[config.mk]
export PLATFORM = asap7
export DESIGN_NAME = mult_div_unit_flat
export DESIGN_NICKNAME = d
export VERILOG_FILES = /design/src/rtl/mult_div_unit_pkg.sv /design/src/rtl/mult_div_unit_if.sv /design/src/rtl/md_sign_mag.sv /design/src/rtl/mult_div_unit.sv /design/src/flat_wrapper.sv
export SDC_FILE = /design/constraint.sdc
export NUM_CORES = 1
export LEC_CHECK = 0
export BUFFER_PORTS_ARGS = -buffer_cell BUFx2_ASAP7_75t_R
export CAP_MARGIN = 20
export CORE_UTILIZATION = 53
export CORNER = TC
export CTS_BUF_LIST = BUFx8_ASAP7_75t_R
export DETAILED_ROUTE_END_ITERATION = 8
export PLACE_DENSITY = 0.73
export SYNTH_ARGS = -nofsm -noshare
export SYNTH_HDL_FRONTEND = slang
export SYNTH_SLANG_ARGS = --single-unit
[constraint.sdc]
# times in ps, capacitances in fF
create_clock -name clock -period 930 [get_ports clock]
set_input_delay 0 -clock clock [delete_from_list [all_inputs] [get_ports clock]]
set_output_delay 0 -clock clock [all_outputs]
set_load 2 [all_outputs]
[src/rtl/mult_div_unit_pkg.sv]
// Shared encodings for the iterative multiply/divide engine.
// The op codes are also used by the control unit.
package mult_div_unit_pkg;

  localparam int          MD_WIDTH   = 32;
  localparam logic [31:0] MD_DIV0_LO = 32'hFFFF_FFFF;
  localparam logic [4:0]  MD_LAST    = 5'd31;

  typedef enum logic [1:0] {
    MD_MULT  = 2'b00,
    MD_MULTU = 2'b01,
    MD_DIV   = 2'b10,
    MD_DIVU  = 2'b11
  } md_op_e;

  typedef enum logic [1:0] {
    S_IDLE = 2'd0,
    S_CALC = 2'd1,
    S_FIX  = 2'd2,
    S_DONE = 2'd3
  } md_state_e;

  function automatic logic md_is_div(md_op_e op);
    return op[1];
  endfunction

  function automatic logic md_is_signed(md_op_e op);
    return ~op[0];
  endfunction

endpackage

[src/rtl/mult_div_unit_if.sv]
// Request/result bundle between the pipeline
// and the multiply/divide engine.
interface mult_div_unit_if;
  logic        start;
  logic [1:0]  op;
  logic [31:0] operand_a;
  logic [31:0] operand_b;
  logic        cancel;
  logic        busy;
  logic        write_HI_LO;
  logic [31:0] HI_out;
  logic [31:0] LO_out;
  logic        div_by_zero;

  modport master (
    output start, op, operand_a, operand_b, cancel,
    input  busy, write_HI_LO, HI_out, LO_out, div_by_zero
  );

  modport slave (
    input  start, op, operand_a, operand_b, cancel,
    output busy, write_HI_LO, HI_out, LO_out, div_by_zero
  );
endinterface

[src/rtl/md_sign_mag.sv]
// Conditional two's-complement negate; used both
// for operand magnitudes and result sign fix-up.
module md_sign_mag #(
  parameter int W = 32
) (
  input  logic [W-1:0] val_i,
  input  logic         neg_i,
  output logic [W-1:0] res_o
);

  assign res_o = neg_i ? -val_i : val_i;

endmodule

[src/rtl/mult_div_unit.sv]
// Radix-2 iterative MULT/MULTU/DIV/DIVU engine
// driving the HI/LO register-file write port.
module mult_div_unit
  import mult_div_unit_pkg::*;
#(
  parameter int          DATA_WIDTH = MD_WIDTH,
  parameter logic [31:0] DIV0_LO    = MD_DIV0_LO
) (
  input logic            clock,
  input logic            reset,
  mult_div_unit_if.slave md
);

  localparam int W = DATA_WIDTH;

  md_state_e state_q, state_d;

  logic [4:0]     cnt_q, cnt_d;
  logic [2*W-1:0] acc_q, acc_d;
  logic [W-1:0]   opnd_q, opnd_d;
  logic [W-1:0]   hi_q, hi_d;
  logic [W-1:0]   lo_q, lo_d;
  logic           div_q, div_d;
  logic           sa_q, sa_d;
  logic           sb_q, sb_d;
  logic           dz_q, dz_d;

  md_op_e       op_in;
  logic         div_in;
  logic         sgn_in;
  logic         div0_in;
  logic         accept;
  logic         calc_go;
  logic         fix_go;
  logic [W-1:0] a_mag;
  logic [W-1:0] b_mag;

  assign op_in   = md_op_e'(md.op);
  assign div_in  = md_is_div(op_in);
  assign sgn_in  = md_is_signed(op_in);
  assign div0_in = div_in & (md.operand_b == '0);

  // cancel only drops a request while idle, never in DONE
  assign accept = md.start &
                  (((state_q == S_IDLE) & ~md.cancel) |
                   (state_q == S_DONE));
  assign calc_go = (state_q == S_CALC) & ~md.cancel;
  assign fix_go  = (state_q == S_FIX) & ~md.cancel;

  md_sign_mag #(.W(W)) u_abs_a (
    .val_i (md.operand_a),
    .neg_i (sgn_in & md.operand_a[W-1]),
    .res_o (a_mag)
  );

  md_sign_mag #(.W(W)) u_abs_b (
    .val_i (md.operand_b),
    .neg_i (sgn_in & md.operand_b[W-1]),
    .res_o (b_mag)
  );

  // multiply step: shift-add into the upper half
  logic [W:0]     msum;
  logic [2*W-1:0] mul_nx;

  assign msum   = {1'b0, acc_q[2*W-1:W]} +
                  (acc_q[0] ? {1'b0, opnd_q} : '0);
  assign mul_nx = {msum, acc_q[W-1:1]};

  // divide step: restoring, 33-bit partial remainder
  logic [W:0]     rsh;
  logic [W:0]     diff;
  logic           qbit;
  logic [W-1:0]   rnew;
  logic [2*W-1:0] div_nx;

  assign rsh    = {acc_q[2*W-1:W], acc_q[W-1]};
  assign qbit   = rsh >= {1'b0, opnd_q};
  assign diff   = rsh - {1'b0, opnd_q};
  assign rnew   = qbit ? diff[W-1:0] : rsh[W-1:0];
  assign div_nx = {rnew, acc_q[W-2:0], qbit};

  logic unused;
  assign unused = diff[W];

  logic [2*W-1:0] prod_fix;
  logic [W-1:0]   quot_fix;
  logic [W-1:0]   rem_fix;
  logic [2*W-1:0] res_fix;

  md_sign_mag #(.W(2*W)) u_fix_p (
    .val_i (acc_q),
    .neg_i (sa_q ^ sb_q),
    .res_o (prod_fix)
  );

  md_sign_mag #(.W(W)) u_fix_q (
    .val_i (acc_q[W-1:0]),
    .neg_i (sa_q ^ sb_q),
    .res_o (quot_fix)
  );

  md_sign_mag #(.W(W)) u_fix_r (
    .val_i (acc_q[2*W-1:W]),
    .neg_i (sa_q),
    .res_o (rem_fix)
  );

  assign res_fix = div_q ? {rem_fix, quot_fix} : prod_fix;

  always_ff @(posedge clock or negedge reset) begin
    if (!reset) state_q <= S_IDLE;
    else        state_q <= state_d;
  end

  always_comb begin
    state_d = state_q;
    unique case (state_q)
      S_IDLE, S_DONE: begin
        if (accept) state_d = div0_in ? S_FIX : S_CALC;
        else        state_d = S_IDLE;
      end
      S_CALC: begin
        if (md.cancel)         state_d = S_IDLE;
        else if (cnt_q == '0)  state_d = S_FIX;
      end
      S_FIX: begin
        if (md.cancel)         state_d = S_IDLE;
        else if (cnt_q == '0)  state_d = S_DONE;
      end
      default: state_d = S_IDLE;
    endcase
  end

  always_comb begin
    md.busy        = 1'b0;
    md.write_HI_LO = 1'b0;
    md.div_by_zero = 1'b0;
    unique case (state_q)
      S_CALC, S_FIX: md.busy = 1'b1;
      S_DONE: begin
        md.write_HI_LO = 1'b1;
        md.div_by_zero = dz_q;
      end
      default: ;
    endcase
  end

  assign md.HI_out = hi_q;
  assign md.LO_out = lo_q;

  always_comb begin
    acc_d  = acc_q;
    opnd_d = opnd_q;
    cnt_d  = cnt_q;
    div_d  = div_q;
    sa_d   = sa_q;
    sb_d   = sb_q;
    dz_d   = dz_q;
    hi_d   = hi_q;
    lo_d   = lo_q;
    unique case (1'b1)
      accept: begin
        div_d = div_in;
        sa_d  = sgn_in & md.operand_a[W-1];
        sb_d  = sgn_in & md.operand_b[W-1];
        dz_d  = div0_in;
        if (div0_in) begin
          acc_d = {md.operand_a, DIV0_LO};
          cnt_d = '0;
        end else begin
          acc_d  = {{W{1'b0}}, div_in ? a_mag : b_mag};
          opnd_d = div_in ? b_mag : a_mag;
          cnt_d  = MD_LAST;
        end
      end
      calc_go: begin
        acc_d = div_q ? div_nx : mul_nx;
        cnt_d = (cnt_q == '0) ? 5'd1 : cnt_q - 5'd1;
      end
      // two FIX cycles: sign fix-up, then commit
      fix_go: begin
        if (cnt_q != '0) begin
          acc_d = res_fix;
          cnt_d = '0;
        end else begin
          hi_d = acc_q[2*W-1:W];
          lo_d = acc_q[W-1:0];
        end
      end
      default: ;
    endcase
  end

  always_ff @(posedge clock or negedge reset) begin
    if (!reset) begin
      acc_q  <= '0;
      opnd_q <= '0;
      cnt_q  <= '0;
      div_q  <= 1'b0;
      sa_q   <= 1'b0;
      sb_q   <= 1'b0;
      dz_q   <= 1'b0;
      hi_q   <= '0;
      lo_q   <= '0;
    end else begin
      acc_q  <= acc_d;
      opnd_q <= opnd_d;
      cnt_q  <= cnt_d;
      div_q  <= div_d;
      sa_q   <= sa_d;
      sb_q   <= sb_d;
      dz_q   <= dz_d;
      hi_q   <= hi_d;
      lo_q   <= lo_d;
    end
  end

endmodule

[src/flat_wrapper.sv]
// flat-port wrapper written by rule: the top's interface ports become plain ports
module mult_div_unit_flat import mult_div_unit_pkg::*;
#(
  parameter int          DATA_WIDTH = MD_WIDTH,
  parameter logic [31:0] DIV0_LO    = MD_DIV0_LO
)
  (clock, reset, md_start, md_op, md_operand_a, md_operand_b, md_cancel, md_busy, md_write_HI_LO, md_HI_out, md_LO_out, md_div_by_zero);
  mult_div_unit_if md_i ();
  input logic clock;
  input logic reset;
  input wire logic [$bits(md_i.start)-1:0] md_start;
  input wire logic [$bits(md_i.op)-1:0] md_op;
  input wire logic [$bits(md_i.operand_a)-1:0] md_operand_a;
  input wire logic [$bits(md_i.operand_b)-1:0] md_operand_b;
  input wire logic [$bits(md_i.cancel)-1:0] md_cancel;
  output wire logic [$bits(md_i.busy)-1:0] md_busy;
  output wire logic [$bits(md_i.write_HI_LO)-1:0] md_write_HI_LO;
  output wire logic [$bits(md_i.HI_out)-1:0] md_HI_out;
  output wire logic [$bits(md_i.LO_out)-1:0] md_LO_out;
  output wire logic [$bits(md_i.div_by_zero)-1:0] md_div_by_zero;
  assign md_i.start = md_start;
  assign md_i.op = md_op;
  assign md_i.operand_a = md_operand_a;
  assign md_i.operand_b = md_operand_b;
  assign md_i.cancel = md_cancel;
  assign md_busy = md_i.busy;
  assign md_write_HI_LO = md_i.write_HI_LO;
  assign md_HI_out = md_i.HI_out;
  assign md_LO_out = md_i.LO_out;
  assign md_div_by_zero = md_i.div_by_zero;
  mult_div_unit #(.DATA_WIDTH(DATA_WIDTH), .DIV0_LO(DIV0_LO)) u_core (.clock(clock), .reset(reset), .md(md_i));
endmodule
Yosys cells after proc, flatten, opt, wreduce, memory -nomap -nowiden
Cells that the tools add are included.

Flip-flop bits (word level): 171. Input port bits: 70. Output and inout port bits: 67. Word-level logic and storage cells: 83.

$add $sub $neg: 8. $lt $le $gt $ge: 1. Equal/unequal tests: 9. Muxes and demuxes: 28. Bitwise logic cells: 13. Reductions and logical operators: 13.

Operator list (count): 2-to-1 mux 64 bit (5); 2-to-1 mux 32 bit (8); one-hot mux 64 bit (3 select lines) (1); negation 32 bit (4); negation 64 bit (1); adder 32 x 32 -> 33 bit (1); greater-or-equal comparator 33 x 32 -> 1 bit (1); zero test 32 bit (1); subtractor 32 bit (1); 2-to-1 mux 5 bit (3); one-hot mux 5 bit (3 select lines) (1); 2-to-1 mux 2 bit (6); inequality test 3 bit (second input constant) (3); AND reduction 2 bit (4); AND 1 bit (7); one-hot mux 2 bit (3 select lines) (1); zero test 5 bit (1); nonzero test 5 bit (1); subtractor 5 x 1 -> 5 bit (second input constant) (1); == test 2 bit (second input constant) (2); inequality test 2 bit (second input constant) (2); NOT 1 bit (4); AND reduction 4 bit (1); OR reduction 2 bit (2); 8 further kinds (10).

Logic depth before layout (Yosys ltp)
Gate-level depths: netlist of run 1.

Depth after elaboration: 6. Mapped depth: 20. Depth with buffers taken out: 13.

Cells and area by module
A second synthesis of run 1 with hierarchy kept.

Cells, all modules: 2760. Area total of the unflattened synthesis: 335.559 µm².

By module, submodules not included: mult_div_unit (times used 1, cells an instance 2103, area each 254.100 µm², sequential area each 64.823 µm²); md_sign_mag at u_core.u_abs_a ... (times used 4, cells an instance 104, area each 13.297 µm², sequential area each 0.000 µm²); md_sign_mag at u_core.u_fix_p (times used 1, cells an instance 241, area each 28.271 µm², sequential area each 0.000 µm²).

Worst setup path before layout of run 1
Ideal clock, no wire load.

Kind: flip-flop to flip-flop. Start: reg u_core.acc_q[0]. End: reg u_core.acc_q[51]. Library setup time: 8.7 ps. Data arrival time: 678.5 ps. Required time: 921.3 ps. Slack: 242.8 ps. Stages on the path, launching flop included: 21. Path buffers: 7. Clock period less this slack: 687.2 ps. Cell sequence: DFFASRHQNx1 -> BUFx3 -> BUFx2 -> BUFx2 -> BUFx2 -> BUFx2 -> BUFx2 -> OR2x2 -> FAx1 -> INVx1 -> OR4x1 -> OA21x2 -> AO32x1 -> BUFx2 -> AO221x1 -> AO21x1 -> OA22x2 -> OA21x2 -> XNOR2x2 -> OA211x2 -> AO221x1.

Longest elaborated chain between the ends: 5. Elaborated cells on any way between the ends: 8. Classes of those cells: 2 x add/sub; 6 x mux.

Ends and longest elaborated chain: start, declared (RTL line mult_div_unit.sv:19) `logic [2*W-1:0] acc_q, acc_d;`; start signal, assigned (RTL line mult_div_unit.sv:197) `acc_q <= '0;`; start signal, assigned (RTL line mult_div_unit.sv:207) `acc_q <= acc_d;`; negation 64 bit (RTL line md_sign_mag.sv:11) `assign res_o = neg_i ? -val_i : val_i;`; 2-to-1 mux 64 bit (RTL line md_sign_mag.sv:11); 2-to-1 mux 64 bit (RTL line mult_div_unit.sv:109) `assign res_fix = div_q ? {rem_fix, quot_fix} : prod_fix;`; 2-to-1 mux 64 bit (RTL line mult_div_unit.sv:183) `if (cnt_q != '0) begin`; one-hot mux 64 bit (3 select lines) (*) (RTL line mult_div_unit.sv:162) `unique case (1'b1)`.

Mark *: on every way between the ends. The rest lies on a longest branch, timed or not. The select of a mux whose other input is x is not followed. A chain may end at the register's enable or synchronous reset.

Worst setup path in the final report of run 1
Start: reg u_core.div_q. End: reg u_core.acc_q[56].

Longest elaborated chain between the ends: 3. Elaborated cells on any way between the ends: 7. Classes of those cells: 2 x eq/ne; 4 x mux; 1 x reduce/logical.

Ends and longest elaborated chain: start, declared (RTL line mult_div_unit.sv:23) `logic div_q, div_d;`; start signal, assigned (RTL line mult_div_unit.sv:210) `div_q <= div_d;`; 2-to-1 mux 64 bit (RTL line mult_div_unit.sv:109); 2-to-1 mux 64 bit (RTL line mult_div_unit.sv:183); one-hot mux 64 bit (3 select lines) (RTL line mult_div_unit.sv:162).

Parallel ways exist; a longest one is shown, timed or not. The select of a mux whose other input is x is not followed.

==> out/metrics.yaml, run 1 <==
globalplace.congestion: 0.6400
pwr-share-clk_pct: 7.1
r2r.worst_path.cells: 11
die_x_um: 24.93
violations: "hold timing"
clockBufferDepth: 2
rows: 84
hold_viol: 2
worst_clock_skew_ps: 6.680
numPortBuffers: 136
cts.reportedPaths.clkPinSlew_ps: 20
htreeDepth: 4
period_share_pct: 69.47
setup-tns-final_ps: 0
fp.coreArea_um2: 519.3
worst_pin_slew_ps: 310.8
grtUsageTotal_pct: 14.98
ys_warn_count: 1
first_pass_iters: 4
slowest_stage: "DFFASRHQNx1"
syn_inst: 2292
p_int_mw: 1.232
cp-startpoint: "u_core.div_q"
arrival_ps: 713
hold_ws_ps: -2.238
crit_required_ps: 997
cpPeakStageDelay_ps: 140
grt_max_degree: 130
ctsHoldBuffers: 57
dp_hpwl_um: 5642
endpoint: "u_core.acc_q[56]"
vias_per_cell: 8.834
cts_setup_buffers: 0
synthTopCellsByCount: "NAND2x1 (206), AO21x1 (189), INVx1 (189), XNOR2x2 (187), BUFx2 (185)"
synth-main-ff-cell: "DFFASRHQNx1"
synthDistinctLibCells: 46
nets: 2562
clockRootBuffer: "BUFx8"
power.switching_mw: 1.099
max_freq_mhz: 1548
rrSetupSlack_ps: 284
leakagePower_nw: 228.0
grt-ovfl-total: 0
crit_chain: "INVx2, BUFx3, AO31x2, AND4x1, AND2x2, AND3x1, XNOR2x2, AO32x1, OR2x2, AO21x1, OA21x2"
via_count: 23600
power_density_nw_per_um2: 7849
routed_wl_um: 7839
slew_headroom_pct: 2.887
fillers: 2845
grt_pass1_vias: 20160
io_pins: 137
synth.most_common_cell: "NAND2x1"
yosysTopAreaCell: "DFFASRHQNx1"
ys_ff_latch: 171
clkLatencyLatePin_ps: 74
async_flop_share_pct: 100.0
setup.worst_path.start_class: "register"
syn_avg_cell_area_um2: 0.1215
worstReg2RegStart: "u_core.div_q"
synthTopCellsByArea: "DFFASRHQNx1 (23%), XNOR2x2 (11%), NAND2x1 (6.5%)"
drcViolationCount: 0
end_kind: "register"
synth_area_um2: 278.6
drive_gt1_share_pct: 39.63
hp-class: "in -> async"
pwr-share-seq_pct: 22.9
final_antenna_net_count: 0
utilization_pct: 57.22
chipHeight_um: 24.93
r2r-end: "u_core.acc_q[56]"
swShare_pct: 47.14
power_frac_comb_pct: 70.0
dr.first_iter.drc_count: 584
antenna_cells: 0
drv_cap: 0
cts_buffers: 17
post_drt_wl_per_cell_um: 2.935
start_util_pct: 53.65
cts.sinks: 171
synth_top_area_share_pct: 23.27
ir_drop_v: 0.002488
dieArea_um2: 621.3
finalCriticalPeriod_ps: 646.0
synthToLayoutAreaGrowth_pct: 6.652
cp_max_fo: 36
slew_violations: 0
final-setup-viol-count: 0
ys_seq_area_share_pct: 23.27
cts_tree: "built"
grt_pass1_wl_um: 11510
status: "finished with violations"
critPathKind: "reg -> reg"
rsz0062_at_grt: "no"
==> cells by family after synthesis <==
group,count (synthesis),share of synthesized area [%]
xor+xnor,221,12.73
flops,171,23.27
other cells,1,0.01570
buf+inv,389,8.280
compound gates,710,28.91
simple gates,765,25.10
fa+ha+maj,35,1.701
==> power by group through the flow <==
stage / combinational (mW) / sequential, mW / clock, mW
after floorplan: 1.61 / 0.356 / 0
after detailed placement: 1.60 / 0.533 / 0
after CTS: 1.61 / 0.527 / 0.167
final: 1.63 / 0.533 / 0.165
after global routing: 1.68 / 0.541 / 0.174
after global placement: 1.59 / 0.530 / 0
==> cell usage in the layout (no fill, tap or decap), types with 71 or more instances in the layout <==
cell         netlist  layout
DFFASRHQNx1      171     171
OR3x1             85      85
NAND2x1          206     206
OA21x2           172     172
NOR2x1            71      71
AND2x2           129     129
BUFx2            185     190
AO21x1           189     189
TIEHIx1            1     171
AND3x1            97      97
OA211x2           91      91
XNOR2x2          187     187
INVx1            189     187
==> area by class of cell <==
class	count	area (µm²)	share of cell area, %
clock buffer	17	2.974	1.001
clock inverter	15	2.245	0.7557
inverter	189	8.296	2.792
multi-input combinational	1731	190.6	64.17
sequential	171	64.82	21.82
tap	168	4.899	1.649
tie	171	7.480	2.517
timing repair buffer	209	15.75	5.300
==> critical path, delay by kind of cell, from the launching register on <==
kind	cells	cell delay [ps]
compound gates	4	141
xor+xnor	1	36
flops	1	140
buf+inv	2	163
simple gates	4	142
==> worst min path at each step <==
stage                startpoint                    to  slack, ps  cells after the start
3_5_place_dp              reset  u_core.md.LO_out[25]         23                      1
6_report                  reset  u_core.md.LO_out[22]         -2                      5
4_1_cts        md_operand_a[28]      u_core.acc_q[60]        0.2                      4
2_1_floorplan             reset       u_core.acc_q[0]        -21                      0
5_1_grt        md_operand_b[30]      u_core.acc_q[30]          1                      4
3_3_place_gp              reset  u_core.md.LO_out[24]         23                      1
==> registers in the layout, summed over array words and instances, names as in the netlist <==
| register | count |
|---|---|
| u_core.opnd_q | 32 |
| u_core.sa_q | 1 |
| u_core.state_q | 2 |
| u_core.md.HI_out | 32 |
| u_core.acc_q | 64 |
| u_core.dz_q | 1 |
| u_core.cnt_q | 5 |
| u_core.sb_q | 1 |
| u_core.md.LO_out | 32 |
| u_core.div_q | 1 |
==> through the flow <==
step,cells,power [mW],worst slack (ps),hold slack [ps],area (µm²)
after floorplan,2462,1.963,242.8,-21.16,286.0
after global placement,2582,2.115,311.6,23.12,287.6
after detailed placement,2582,2.129,304.4,22.69,287.6
final,2671,2.332,284.0,-2.238,297.1
after CTS,2671,2.302,299.0,0.1936,297.1
after global routing,2671,2.393,275.1,1.116,297.1
==> metal layers <==
metal  vias up  track usage [%]  wire (µm)
M6           0                0          0
M7           -                0          0
M5           2            3.772        259
M2       13030            34.41       2579
M4         225            4.669       1158
M3        2077            30.27       3840
M1        8260                -          -
Note: power is estimated with default switching activity, not from simulation.
==> inputs of run 2 (changes only) <==
- ABC_AREA: default -> 1
- PLACE_DENSITY: 0.73 -> 0.76
- clock period: 930 -> 580 ps (I/O delays scaled with it)
==> run 2 against run 1 <==
Effect of this change: the run now ends clean; worst setup slack got worse by 200 ps; via count increased by 8.3%; clock skew grew 6.6 ps; cell count is 22% higher; sequential power rose by 36%; maximum frequency increased by 30%; flip-flop and latch count is the same; register-to-register slack got worse by 200 ps; non-clock buffer count grew 72; worst hold slack better by 3.1 ps; largest power group unchanged; cell area is 13% higher.
==> out/metrics.yaml, run 2 <==
syn_avg_cell_area_um2: 0.1119
grt_pass1_vias: 22940
wl_m4_um: 1329
ys_warn_count: 1
ctsHoldBuffers: 115
io_pins: 137
syn_inst: 2758
status: "finished clean"
grt-ovfl-total: 0
drv_cap: 0
dr.first_iter.drc_count: 401
ys_seq_area_share_pct: 21.01
nets: 3150
yosysTopAreaCell: "DFFASRHQNx1"
finalPower_mw: 4.280
ys_ff_latch: 171
dieArea_um2: 682.6
globalplace.congestion: 0.6445
p_int_mw: 1.863
worstReg2RegStart: "u_core.acc_q[32]"
hold_start: "md_operand_b[14]"
setup_slack_ps: 84.80
cts.sinks: 171
dp_hpwl_um: 6707
setup.worst_path.start_class: "register"
synth_area_um2: 308.5
hold_viol: 0
worst_clock_skew_ps: 13.25
final-setup-viol-count: 0
worst_pin_slew_ps: 258.5
power.switching_mw: 2.417
slew_violations: 0
grt_max_degree: 117
hp-class: "in -> reg"
slew_headroom_pct: 19.23
cp_max_fo: 25
setup-tns-final_ps: 0
period_share_pct: 85.38
pwr-share-clk_pct: 6.8
final_antenna_net_count: 0
leakagePower_nw: 244.3
synthTopCellsByCount: "INVx1 (360), NAND2x1 (359), NOR2x1 (330), AO21x1 (243), OAI21x1 (220)"
finalCriticalPeriod_ps: 495.2
fillers: 3162
route.m3.wl_um: 4129
largest_reg_flops: 64
drcViolationCount: 0
power_density_nw_per_um2: 12700
critPathKind: "reg -> reg"
pwr-share-seq_pct: 17.0
clkLatencyLatePin_ps: 79
utilization_pct: 58.23
die_x_um: 26.13
chipHeight_um: 26.13
max_freq_mhz: 2019
swShare_pct: 56.48
first_pass_iters: 6
vias_per_cell: 7.817
cts_buffers: 17
route.top_layer_used: "M7"
via_count: 25550
rsz0062_at_grt: "no"
rows: 89
grt_pass1_wl_um: 12650
numPortBuffers: 136
clockRootBuffer: "BUFx8"
end_kind: "register"
start_util_pct: 53.31
async_flop_share_pct: 100.0
synth_top_area_share_pct: 21.01
power_frac_comb_pct: 76.3
cts.reportedPaths.clkPinSlew_ps: 27
drive_gt1_share_pct: 24.13
seqCellArea_um2: 64.82
crit_required_ps: 631
fp.coreArea_um2: 578.7
synthToLayoutAreaGrowth_pct: 9.235
clockBufferDepth: 2
synth.most_common_cell: "INVx1"
grtUsageTotal_pct: 15.02
synthTopCellsByArea: "DFFASRHQNx1 (21%), NAND2x1 (10%), NOR2x1 (9.4%)"
cts_tree: "built"
ir_drop_v: 0.004886
arrival_ps: 546
post_drt_wl_per_cell_um: 2.606
wl_m2_um: 2828
hold_ws_ps: 0.8252
synth-main-ff-cell: "DFFASRHQNx1"
antenna_cells: 0
synthDistinctLibCells: 44
cts_setup_buffers: 0
regMostFlops: "u_core.acc_q"
htreeDepth: 4
routed_wl_um: 8518
multiInputGateArea_um2: 214.5
cp-startpoint: "u_core.acc_q[32]"
mostFrequentLayoutCells: "INVx1 (359), NAND2x1 (359), NOR2x1 (330), BUFx2 (251), AO21x1 (243)"
dp_slack_ps: 97.35
[run 2: cell count changes after synthesis, moves of 88 or more]
cell     before  now
INVx1       189  360
OA21x2      172   84
XNOR2x2     187   47
NAND2x1     206  359
NOR2x1       71  330
OAI21x1      42  220
AOI21x1      53  197
[run 2: layer usage]
layer	vias to the layer above	global-route usage [%]
M7	-	0.1894
M6	2	0
M5	4	2.791
M4	161	5.356
M3	2081	30.33
M2	13890	34.66
M1	9420	-
[run 2: power groups by stage]
stage | clock network, mW | logic [mW] | registers [mW]
floorplan | 0 | 2.96 | 0.584
global placement | 0 | 3.14 | 0.718
detailed placement | 0 | 3.17 | 0.725
CTS | 0.291 | 3.21 | 0.716
global route | 0.303 | 3.37 | 0.731
finish | 0.290 | 3.26 | 0.726
[run 2: final timing paths]
path / endpoint / slack (ps) / cells after the start
max: u_core.acc_q[60] / 85 / 14
min: u_core.acc_q[14] / 0.8 / 5
max reg2reg: u_core.acc_q[60] / 85 / 14
min reg2reg: u_core.cnt_q[3] / 62 / 1
max in group asynchronous: u_core.acc_q[4] / 447 / 7
min in group asynchronous: u_core.md.HI_out[25] / 5 / 6
[run 2: cell families (layout without fill, tap and decap cells)]
logic type                 Yosys count  after routing  share of synthesized area [%]
and+or+nand+nor                   1055           1055                          31.30
AOI/OAI and AO/OA                  844            844                          30.01
buffers and inverters              529            692                          9.429
DFF                                171            171                          21.01
xor gates and xnor gates           154            154                          8.020
adders and majority gates            4              4                         0.2174
other                                1            171                        0.01418
[run 2: cell type report]
class / instances / area share [%]
Inverter: 379 / 5.019
Clock inverter: 14 / 0.9172
Clock buffer: 18 / 0.9345
Multi-Input combinational cell: 2057 / 63.67
Tap cell: 178 / 1.540
Tie cell: 171 / 2.220
Timing Repair Buffer: 281 / 6.468
Sequential cell: 171 / 19.24
[run 2: metrics by stage]
step / std cells / area, µm²
2_1_floorplan: 2928 / 315.9
5_1_grt: 3269 / 337.0
3_5_place_dp: 3119 / 321.7
6_report: 3269 / 337.0
4_1_cts: 3266 / 336.4
3_3_place_gp: 3119 / 321.7
[run 2: worst max-delay path, cell delays in order (launching register included)]
cell	delay, ps
DFFASRHQNx1	97
INVx2	45
NAND2x1	16
NAND2x1	17
AOI21x1	20
OAI21x1	26
NAND2x1	19
AOI21x1	21
OAI21x1	17
NAND2x2	33
BUFx3	65
OAI21x1	27
AOI21x1	18
OAI21x1	16
AOI21x1	18
==> inputs of run 3 (changes only) <==
- PLACE_DENSITY: 0.76 -> 0.78
==> run 3 against run 2 <==
Effect of this change: the flow now finishes with violations (slew limit); core utilization shrank 0.15 points; cell count barely moved; global-route usage is 0.11 points lower; critical endpoint is now u_core.acc_q[14].
==> out/metrics.yaml, run 3 (same netlist as run 2, synthesis figures left out) <==
synthToLayoutAreaGrowth_pct: 8.947
slew_violations: 3
pwr-share-seq_pct: 17.4
regMostFlops: "u_core.acc_q"
finalCriticalPeriod_ps: 503.1
grt_pass1_wl_um: 12600
cts_tree: "built"
routed_wl_um: 8424
crit_required_ps: 632
mostFrequentLayoutCells: "INVx1 (361), NAND2x1 (359), NOR2x1 (330), BUFx2 (248), AO21x1 (243)"
power_frac_comb_pct: 76.1
ir_drop_v: 0.004488
post_drt_wl_per_cell_um: 2.579
status: "finished with violations"
power.switching_mw: 2.415
period_share_pct: 86.73
dp_hpwl_um: 6724
fp.coreArea_um2: 578.7
chipHeight_um: 26.13
start_util_pct: 53.31
worst_clock_skew_ps: 7.310
critPathKind: "reg -> reg"
setup_slack_ps: 76.94
worst_pin_slew_ps: 320.6
antenna_cells: 0
hold_ws_ps: 4.375
first_pass_iters: 4
p_int_mw: 1.852
largest_reg_flops: 64
dp_slack_ps: 86.44
hp-class: "in -> reg"
pwr-share-clk_pct: 6.5
max_freq_mhz: 1988
final_antenna_net_count: 0
end_kind: "register"
setup.worst_path.start_class: "register"
grt_max_degree: 115
cp_max_fo: 17
cts.sinks: 171
io_pins: 137
dieArea_um2: 682.6
clkLatencyLatePin_ps: 74
ctsHoldBuffers: 113
drive_gt1_share_pct: 24.02
arrival_ps: 555
final-setup-viol-count: 0
clockBufferDepth: 2
layout_commonest_cell: "INVx1"
place_area_um2: 321.6
grtUsageTotal_pct: 14.91
clockRootBuffer: "BUFx8"
numPortBuffers: 136
fillers: 3115
slew_headroom_pct: -0.1795
drcViolationCount: 0
rsz0062_at_grt: "no"
grt-ovfl-total: 0
drv_cap: 0
power_density_nw_per_um2: 12700
cts.reportedPaths.clkPinSlew_ps: 21
grt_pass1_vias: 23060
cts_buffers: 17
violations: "slew limit"
swShare_pct: 56.59
rows: 89
nets: 3148
design_area_um2: 336.1
leakagePower_nw: 243.4
htreeDepth: 4
cts_setup_buffers: 0
via_count: 25770
setup-tns-final_ps: 0
dr.first_iter.drc_count: 573
die_x_um: 26.13
finalPower_mw: 4.267
hold_viol: 0
globalplace.congestion: 0.6443
vias_per_cell: 7.887
-- run 3: layer usage --
layer / GRT usage, % / routed length, µm / vias up
M6: 0 / 0 / 0
M4: 5.150 / 1298 / 180
M1: - / - / 9415
M5: 3.723 / 286 / 0
M2: 34.12 / 2767 / 14020
M7: 0 / 0 / -
M3: 29.86 / 4072 / 2152
-- run 3: through the flow --
| step | utilization (%) | instances |
|---|---|---|
| floorplan | - | 2928 |
| global placement | 55.58 | 3120 |
| detailed placement | 55.58 | 3120 |
| CTS | 57.99 | 3265 |
| global route | 58.07 | 3267 |
| finish | 58.07 | 3267 |
-- run 3: power groups by stage --
| stage | Combinational, mW | Clock (mW) | Sequential, mW |
|---|---|---|---|
| finish | 3.25 | 0.275 | 0.744 |
| global route | 3.36 | 0.288 | 0.749 |
| CTS | 3.20 | 0.276 | 0.732 |
| detailed placement | 3.16 | 0 | 0.740 |
| global placement | 3.12 | 0 | 0.734 |
| floorplan | 2.96 | 0 | 0.584 |
-- run 3: worst max-delay path: stages (launching register included) --
cell and delay [ps]:
DFFASRHQNx1 78, AND3x1 35, NAND2x1 16, NOR2x1 16
AND2x2 29, INVx2 30, AND2x4 37, NAND2x1 69
INVx1 81, OA211x2 69, AOI22x1 16
-- run 3: path summary, 6_finish.rpt --
kind / from / to / slack [ps] / cells after the start
setup / recovery: u_core.cnt_q[0] / u_core.acc_q[14] / 77 / 10
min in group asynchronous: reset / u_core.acc_q[59] / 9 / 6
hold reg to reg: u_core.acc_q[5] / u_core.acc_q[5] / 64 / 1
hold / removal: md_operand_a[12] / u_core.acc_q[44] / 4 / 5
max in group asynchronous: reset / u_core.acc_q[22] / 457 / 6
setup reg to reg: u_core.cnt_q[0] / u_core.acc_q[14] / 77 / 10
-- run 3: final cells by class --
| type | instances | area, µm² | area share, % |
|---|---|---|---|
| clock buffer | 17 | 2.974 | 0.8850 |
| tie | 171 | 7.480 | 2.225 |
| sequential | 171 | 64.82 | 19.29 |
| multi-input combinational | 2057 | 214.5 | 63.83 |
| timing repair buffer | 279 | 21.55 | 6.412 |
| clock inverter | 15 | 2.624 | 0.7808 |
| inverter | 379 | 16.91 | 5.032 |
| tap | 178 | 5.190 | 1.544 |
